$ cat src/rtl/mux_ser_pkg.sv
// rtl/mux_ser_pkg.sv - shared state encoding for the mux serializer
package mux_ser_pkg;

    typedef enum logic {
        IDLE  = 1'b0,
        SHIFT = 1'b1
    } ser_state_t;

endpackage

$ cat src/rtl/mux_nto1.sv
// rtl/mux_nto1.sv - WIDTH:1 bit select, out-of-range indices yield 0
module mux_nto1 #(
    parameter int WIDTH = 16,
    parameter int SEL_W = $clog2(WIDTH)
) (
    input  logic [WIDTH-1:0] data,
    input  logic [SEL_W-1:0] sel,
    output logic             y
);

    // Compare-per-bit form keeps non-power-of-two widths free of unreachable index slots.
    always_comb begin
        y = 1'b0;
        for (int i = 0; i < WIDTH; i++) begin
            if (sel == SEL_W'(i)) begin
                y = data[i];
            end
        end
    end

endmodule

$ cat src/rtl/mux_serializer.sv
// rtl/mux_serializer.sv - parallel word to serial bit stream via an indexed mux
module mux_serializer
    import mux_ser_pkg::*;
#(
    parameter  int WIDTH     = 16,
    parameter  bit LSB_FIRST = 1'b1,
    localparam int SEL_W     = $clog2(WIDTH)
) (
    input  logic             clk,
    input  logic             rst,
    input  logic             load_valid,
    output logic             load_ready,
    input  logic [WIDTH-1:0] load_data,
    input  logic             en,
    output logic             ser_out,
    output logic             ser_valid,
    output logic [SEL_W-1:0] sel,
    output logic             done
);

    localparam logic [SEL_W-1:0] FIRST_IDX = LSB_FIRST ? SEL_W'(0) : SEL_W'(WIDTH - 1);
    localparam logic [SEL_W-1:0] LAST_IDX  = LSB_FIRST ? SEL_W'(WIDTH - 1) : SEL_W'(0);

    ser_state_t       state, state_next;
    logic [WIDTH-1:0] held, held_next;
    logic [SEL_W-1:0] sel_next;
    logic             done_next;
    logic             mux_bit;

    mux_nto1 #(
        .WIDTH (WIDTH),
        .SEL_W (SEL_W)
    ) u_mux (
        .data (held),
        .sel  (sel),
        .y    (mux_bit)
    );

    always_ff @(posedge clk) begin
        if (rst) begin
            state <= IDLE;
            held  <= '0;
            sel   <= '0;
            done  <= 1'b0;
        end else begin
            state <= state_next;
            held  <= held_next;
            sel   <= sel_next;
            done  <= done_next;
        end
    end

    always_comb begin
        state_next = state;
        held_next  = held;
        sel_next   = sel;
        done_next  = 1'b0;
        load_ready = 1'b0;
        ser_valid  = 1'b0;
        case (state)
            IDLE: begin
                load_ready = 1'b1;
                if (load_valid) begin
                    held_next  = load_data;
                    sel_next   = FIRST_IDX;
                    state_next = SHIFT;
                end
            end
            SHIFT: begin
                ser_valid = 1'b1;
                // Final index exits before stepping, so sel never wraps past the word.
                if (en) begin
                    if (sel == LAST_IDX) begin
                        state_next = IDLE;
                        done_next  = 1'b1;
                    end else if (LSB_FIRST) begin
                        sel_next = sel + SEL_W'(1);
                    end else begin
                        sel_next = sel - SEL_W'(1);
                    end
                end
            end
            default: state_next = IDLE;
        endcase
        ser_out = ser_valid & mux_bit;
    end

endmodule

$ cat config.mk
export PLATFORM = asap7
export DESIGN_NAME = mux_serializer
export DESIGN_NICKNAME = d
export VERILOG_FILES = /design/src/rtl/mux_ser_pkg.sv /design/src/rtl/mux_nto1.sv /design/src/rtl/mux_serializer.sv
export SDC_FILE = /design/constraint.sdc
export NUM_CORES = 1
export LEC_CHECK = 0
export ABC_AREA = 1
export BUFFER_PORTS_ARGS = -buffer_cell BUFx4_ASAP7_75t_R
export CORE_MARGIN = 1
export CORE_UTILIZATION = 45
export CORNER = TC
export DETAILED_ROUTE_END_ITERATION = 8
export PLACE_DENSITY_LB_ADDON = 0.25
export SLEW_MARGIN = 20
export SYNTH_ARGS = -nofsm -noshare
export SYNTH_HDL_FRONTEND = slang
export SYNTH_HIERARCHICAL = 1
export SYNTH_MINIMUM_KEEP_SIZE = 0
export SYNTH_SLANG_ARGS = --single-unit
$ cat constraint.sdc
# times in ps, capacitances in fF
create_clock -name clk -period 220 [get_ports clk]
set_input_delay 44 -clock clk [delete_from_list [all_inputs] [get_ports clk]]
set_output_delay 44 -clock clk [all_outputs]
set_load 2 [all_outputs]
**Word level (Yosys, flattened, before mapping)**

Index checks and enable logic that the tools add are counted.

- Register bits: 22
- Input bits: 20
- Output and inout bits: 8
- Logic and storage cells: 57

- Add/subtract/negate cells: 1
- Eq/ne operators: 18
- Multiplexer cells: 27
- Bitwise logic cells: 3
- Reductions and logical operators: 4

Operator list:

| kind | count |
|---|---|
| equality test 4 bit (second input constant) | 8 |
| 2-to-1 mux 1 bit | 22 |
| equality test 4 x 3 -> 1 bit (second input constant) | 4 |
| 2-to-1 mux 4 bit | 3 |
| equality test 4 x 2 -> 1 bit (second input constant) | 2 |
| one-hot mux 4 bit (2 select lines) | 1 |
| != test 2 bit (second input constant) | 3 |
| adder 4 x 1 -> 4 bit (second input constant) | 1 |
| equality test 4 x 1 -> 1 bit (second input constant) | 1 |
| logical NOT 4 bit | 1 |
| AND reduction 3 bit | 1 |
| OR reduction 3 bit | 1 |
| NOT 1 bit | 2 |
| one-hot mux 1 bit (2 select lines) | 1 |
| AND reduction 2 bit | 1 |
| bitwise AND 1 bit | 1 |

**Logic depth before layout (Yosys ltp)**

Gate-level depths: netlist of run 1.

- Depth in word-level cells: 18
- Mapped depth: 10
- Mapped depth without buffers: 8

**Cells and area by module**

The synthesis of run 1 kept the hierarchy.

Modules (own cells, without submodules):

| module | times used | cells each | area each (µm²) | sequential area each (µm²) |
|---|---|---|---|---|
| mux_serializer | 1 | 115 | 14.901 | 6.415 |
| mux_nto1 | 1 | 37 | 3.470 | 0.000 |

**Worst setup path after synthesis of run 1**

Ideal clock, no wire load.

- Path kind: register -> output
- Start: register sel[0]
- End: output ser_out
- Arrival: 216.2 ps
- Required time: 176.0 ps
- Path slack: -40.2 ps
- Stages on the path, launching flop included: 11
- Buffers on the path: 2
- Cells stage by stage: DFFHQNx1 > BUFx6f > INVx2 > BUFx6f > INVx5 > NOR2x1 > NAND2x1 > NAND3x1 > OAI21x1 > OAI21x1 > AND2x2

- Longest elaborated chain between the ends: 18
- Elaborated cells on any way between the ends: 33
- Those cells by class: eq/ne: 15; mux: 16; bitwise: 1; reduce/logical: 1

Ends and longest elaborated chain:

| item | RTL line | text |
|---|---|---|
| start, declared | mux_serializer.sv:17 | `output logic [SEL_W-1:0] sel,` |
| start signal, assigned | mux_serializer.sv:48 | `sel <= sel_next;` |
| logical NOT 4 bit | mux_nto1.sv:15 | `if (sel == SEL_W'(i)) begin` |
| 2-to-1 mux 1 bit (15 in a row) | mux_nto1.sv:15 |  |
| 2-to-1 mux 1 bit * | mux_nto1.sv:15 |  |
| net mux_bit | mux_serializer.sv:28 | `logic mux_bit;` |
| bitwise AND 1 bit * | mux_serializer.sv:85 | `ser_out = ser_valid & mux_bit;` |
| end, declared | mux_serializer.sv:15 | `output logic ser_out,` |

The timed path passes the listed nets; every way through them passes the cells marked *.

**Final worst setup path of run 1**

Ends and elaborated chain as after synthesis.

==> results of run 1 <==
==> cell usage after synthesis <==
| cell | n |
|---|---|
| INVx1 | 27 |
| AND2x4 | 1 |
| AOI21x1 | 12 |
| INVx5 | 1 |
| AND2x2 | 3 |
| BUFx6f | 4 |
| OA21x2 | 36 |
| NOR2x1 | 7 |
| INVx2 | 4 |
| DFFHQNx1 | 22 |
| NOR2x2 | 2 |
| OR2x2 | 1 |
| AND4x1 | 1 |
| AO21x1 | 1 |
| NAND3x1 | 1 |
| NAND2x2 | 2 |
| NAND2x1 | 10 |
| OAI21x1 | 10 |
| BUFx3 | 2 |
| AOI22x1 | 2 |
| INVx3 | 2 |
| INVx4 | 1 |
==> flip-flops by register name (all words and copies together), names as in the netlist <==
name and count:
held 16, sel 4, state 1, done 1
==> cell families (layout without fill, tap and decap cells) <==
family / after synthesis / count (layout)
compound gates: 61 / 61
buf+inv: 41 / 89
flops: 22 / 22
simple gates: 28 / 28
==> how the worst min path moves through the flow <==
stage / startpoint / to / slack [ps] / cells after the start
after floorplan: rst / sel[1] / 37 / 1
after global placement: rst / sel[1] / 62 / 2
after detailed placement: rst / sel[1] / 62 / 2
after CTS: rst / sel[1] / 7 / 2
after global routing: rst / sel[2] / 6 / 2
final: rst / sel[1] / 8 / 2
==> layer usage <==
metal | share of wire (%) | vias up
M6 | 0 | 0
M4 | 5.4 | 13
M7 | 0 | -
M2 | 42 | 669
M1 | - | 576
M3 | 49 | 49
M5 | 3.0 | 0
==> worst reg2reg max path: stages, from the launching register on <==
cell and delay (ps):
DFFHQNx2 82, BUFx3 28, BUFx6f 19, NOR2x2 19, NAND2x2 13, AOI21x1 23
NOR2x1 25, NOR2x2 12
==> cell type report <==
cell class | instances | share of cell area [%]
tap | 46 | 5.41
clock buffer | 4 | 1.35
timing repair inverter | 1 | 0.294
sequential | 22 | 26.0
inverter | 35 | 7.47
multi-input combinational | 89 | 38.7
timing repair buffer | 49 | 20.8
==> metrics by stage <==
| stage | worst slack [ps] | util [%] |
|---|---|---|
| after global routing | -102 | 63.2 |
| after CTS | -96.7 | 60.5 |
| final | -92.2 | 63.2 |
| after detailed placement | -39.1 | 58.6 |
| after floorplan | -26.9 | - |
| after global placement | -37.3 | 58.6 |
==> power groups by stage <==
stage	registers [mW]	logic, mW	clock network [mW]
5_1_grt	0.130	0.0794	0.0641
4_1_cts	0.130	0.0699	0.0607
3_5_place_dp	0.135	0.0681	0
2_1_floorplan	0.135	0.0530	0
6_report	0.130	0.0760	0.0598
3_3_place_gp	0.134	0.0675	0
==> repair_timing <==
item,4_1_cts,5_1_grt
resized for setup,7,12
setup buffers,4,9
endpoints found under the setup margin,5,21
pin swaps,4,6
hold buffers,0,0
cloned,1,0
==> reports/qor.yml, run 1 <==
status: "finished with violations"
failed_checks: "setup timing"
multi_input_area_um2: 9.59
drc: 0
synth_cell_types: 22
syn_area_um2: 18.4
cts_inserted_buffers: 3
grt_pass1_vias: 1271
drive_gt1_share_pct: 56.0
leakage_nw: 25.5
dieArea_um2: 70.4
ant_nets: 0
clkSinkCount: 22
synthXorXnorAreaFrac_pct: 0
clkLatencyLatePin_ps: 48
slew_viol_final: 0
tightest_slew_ps: 70.7
worstSetupEndpoint: "ser_out"
powerDensity_mw_per_mm2: 10700
busiest_layer: "M2"
pwr-share-clk_pct: 22.5
startpoint_type: "register"
p_total_uw: 265
min_path_type: "in2reg"
wl_um: 331
use_m3_pct: 12.1
syn_to_final_growth_pct: 34.9
synth-seq-area-share_pct: 34.9
mostFrequentLayoutCell: "OA21x2"
dr.pass1.iters: 2
path_buf_inv: 3
place.gp.congestion: 0.471
avgSynthCellArea_um2: 0.121
cts_tree: "done"
grt_overflow: 0
path_max_fanout: 6
setup_viol: 6
fin_crit_sh_pct: 142
cp.required_ps: 176
grt_max_degree: 20
synth_top_cell_by_area: "DFFHQNx1"
hpwl_um: 253
r2r_slack_ps: -8
final_cell_mix: "OA21x2, INVx1, BUFx4"
timing.final.ws_setup_ps: -92.2
slowest_stage: "DFFHQNx2"
synth_top_area_share_pct: 34.9
hold_ws_ps: 8.20
syn_inst: 152
p_sw_share_pct: 28.2
detailroute.wirelength.m3_um: 163
p_sw_uw: 74.9
m4_length_um: 18
synth-adder-area-share_pct: 0
synth_fp_nets: 172
skew_ps: 2.83
rsz0062_at_grt: "yes"
synth_compound_area_share_pct: 36.0
grt.total_usage_pct: 6.06
num_rows: 23
grtUsagem4_pct: 1.68
vdd_ir_drop_max_mv: 3.55
grt_pass1_wl_um: 537
n_antenna_cell: 0
crit_family: "flip-flops"
stdcell_count: 246
vias_per_cell: 5.31
reg2reg_from: "sel[0]"
worstSetupPathType: "reg2out"
fin_area_um2: 24.8
hold_viol_final: 0
drv_cap: 0
crit_arrival_ps: 268
synth_comb_area_leader: "compound AO/OA/AOI/OAI gates"
path_cells: "INVx5 > INVx5 > NOR2x1 > OA21x2 > NAND2x1 > NAND2x1 > OAI21x1 > AND2x2 > BUFx6f"
clk_pin_slew_ps: 38
synth_area_leaders: "DFFHQNx1, OA21x2, AOI21x1"
worstRegToRegCells: 7
routedWlPerCell_um: 1.35
die-width_um: 8.39
htree_num_levels: 1
slew_headroom_pct: 77.9
nFillCells: 231
pwr-share-comb_pct: 28.6
nets: 221
coreArea_um2: 39.2
start_util_pct: 46.8
yosys.area_share.simple_pct: 15.4
pwr-share-seq_pct: 48.8
internal-power_uw: 190
first_iter_violations: 5
cts_buffer_depth: 2
setup_tns_ps: -133
path_depth: 9
die_y_um: 8.39
r2r_end: "sel[0]"
cp-startpoint: "sel[0]"
ys_ff_latch: 22
register_area_um2: 6.44
dp.cells: 231
pin_count: 28
placed_area_um2: 23.0
vias: 1307
ys_warn_count: 33
fmax_mhz: 3200
portBuffers: 27
cpPeakStageDelay_ps: 82
endpoint_kind: "primary output"
period_minus_slack_ps: 312
use_m2_pct: 13.4
cts_root_buffer: "BUFx2"
wl_m2_um: 139
Note: power is estimated with default switching activity, not from simulation.
==> run 2: changes to the inputs <==
ABC_AREA = unset   (was 1)
PLACE_DENSITY_LB_ADDON = 0.08   (was 0.25)
==> run 2 against run 1 <==
Compared with the run above:
- the flow still finishes with violations (setup timing)
- register-to-register slack better by 11 ps
- worst hold slack better by 0.89 ps
- fmax down 0.84%
- clock skew up 1.4 ps
- combinational power down 12%
- power down 7.1%
- sequential power about the same
- core utilization up 2.9 points
- critical path type unchanged
- highest routed layer unchanged
==> reports/qor.yml, run 2 <==
status: "finished with violations"
failed_checks: "setup timing"
hold_ws_ps: 9.08
vias: 1311
grt_pass1_vias: 1331
mostFrequentLayoutCell: "BUFx3"
hpwl_um: 244
num_rows: 22
fmax_mhz: 3180
vdd_ir_drop_max_mv: 3.17
min_path_type: "in2reg"
cts_root_buffer: "BUFx2"
syn_inst: 137
p_sw_share_pct: 26.6
post-route-util_pct: 66.0
largestRegisters: "held: 16 flops, sel: 4 flops"
final_cell_mix: "BUFx3, INVx1, DFFHQNx1, BUFx4, OA211x2"
ant_nets: 0
cts_buffer_depth: 2
pin_count: 28
pre_cts_slack_ps: -46.6
nets: 218
setup_viol: 2
regMostFlops: "held"
avgSynthCellArea_um2: 0.122
portBuffers: 27
slew_viol_final: 0
clk_pin_slew_ps: 37
coreArea_um2: 35.9
fin_crit_sh_pct: 143
wl_um: 320
path_cells: "BUFx3 > INVx3 > OA211x2 > AO221x1 > OAI22x1 > AND2x2 > BUFx6f"
synth_most_common_cell: "INVx1"
cpPeakStageDelay_ps: 71
synth_fp_nets: 157
ys_warn_count: 33
worstSetupPathType: "reg2out"
die_y_um: 8.09
htree_num_levels: 1
drive_gt1_share_pct: 52.0
synth_top_area_share_pct: 38.4
synth_top_cell_by_area: "DFFHQNx1"
crit_family: "compound AO/OA/AOI/OAI gates"
skew_ps: 4.25
grt_pass1_wl_um: 547
dr.pass1.iters: 3
drc: 0
r2r_slack_ps: 3
start_util_pct: 46.5
period_minus_slack_ps: 315
cts_inserted_buffers: 3
routedWlPerCell_um: 1.33
rsz0062_at_grt: "yes"
pwr-share-comb_pct: 27.2
tightest_slew_ps: 60.1
vias_per_cell: 5.46
crit_arrival_ps: 271
powerDensity_mw_per_mm2: 10400
async_reset_ff_share_pct: 0
syn_to_final_growth_pct: 42.1
cts_hold_buf: 0
startpoint_type: "register"
p_sw_uw: 65.6
die-width_um: 8.09
largest_register_ffs: 16
slew_headroom_pct: 81.2
clkLatencyLatePin_ps: 47
synth_common_cells: "INVx1, DFFHQNx1, OA211x2"
dieArea_um2: 65.4
hold_viol_final: 0
path_buf_inv: 3
place.gp.congestion: 0.525
n_antenna_cell: 0
pwr-share-clk_pct: 19.7
endpoint_kind: "primary output"
setup_tns_ps: -108
timing.final.ws_setup_ps: -94.9
internal-power_uw: 181
path_max_fanout: 5
synth_area_leaders: "DFFHQNx1, OA211x2, NAND2x1"
synth-seq-area-share_pct: 38.4
synth_cell_types: 26
cp.required_ps: 176
first_iter_violations: 22
grt.total_usage_pct: 6.39
grt_overflow: 0
slowest_stage: "DFFHQNx1"
syn_area_um2: 16.7
yosys_most_used_dff: "DFFHQNx1"
cts_tree: "done"
p_total_uw: 247
grt_max_degree: 33
leakage_nw: 23.9
clkSinkCount: 22
ys_ff_latch: 22
drv_cap: 0
pwr-share-seq_pct: 53.1
[run 2: repair_timing]
action | in CTS | in global routing
pin swaps | 4 | 5
cloned | 1 | 0
endpoints found under the setup margin | 5 | 7
setup buffers | 3 | 4
gates resized for setup | 11 | 2
[run 2: cell type report]
cell class / count / area [µm²]
well taps: 44 / 1.28
repair inverters: 1 / 0.0729
clock buffers: 3 / 0.219
inverters: 31 / 1.47
fillers: 204 / 12.2
multi-input cells: 77 / 8.11
repair buffers: 62 / 6.15
flip-flops and latches: 22 / 6.42
[run 2: per-layer routing]
| layer | GRT usage, % | share of wire [%] | routed length (µm) | up-vias |
|---|---|---|---|---|
| M2 | 14.1 | 41 | 131 | 665 |
| M1 | - | - | - | 572 |
| M7 | 0 | 0 | 0 | - |
| M6 | 0 | 0 | 0 | 0 |
| M5 | 2.75 | 4.7 | 15 | 0 |
| M3 | 12.6 | 48 | 155 | 59 |
| M4 | 1.69 | 5.9 | 19 | 15 |
[run 2: stage by stage]
step                      instances  instance area, µm²
after floorplan                 137                16.7
after global placement          230                22.7
after detailed placement        230                22.7
after CTS                       236                23.3
after global routing            240                23.7
final                           240                23.7
[run 2: logic make-up after synthesis]
logic type,synth area share [%]
AND/OR/NAND/NOR,23.3
buffers and inverters,13.0
AO/OA/AOI/OAI,25.2
flip-flops,38.4
[run 2: power groups by stage]
| stage | combinational (mW) | clock, mW | sequential (mW) |
|---|---|---|---|
| 6_report | 0.0671 | 0.0487 | 0.131 |
| 3_3_place_gp | 0.0634 | 0 | 0.136 |
| 4_1_cts | 0.0658 | 0.0496 | 0.131 |
| 2_1_floorplan | 0.0389 | 0 | 0.136 |
| 5_1_grt | 0.0704 | 0.0522 | 0.131 |
| 3_5_place_dp | 0.0638 | 0 | 0.136 |
[run 2: worst paths after layout]
path           from      end  cells past startpoint
min reg2reg  sel[3]   sel[3]                      2
min             rst     done                      2
max          sel[1]  ser_out                      7
max reg2reg  sel[1]    state                      4
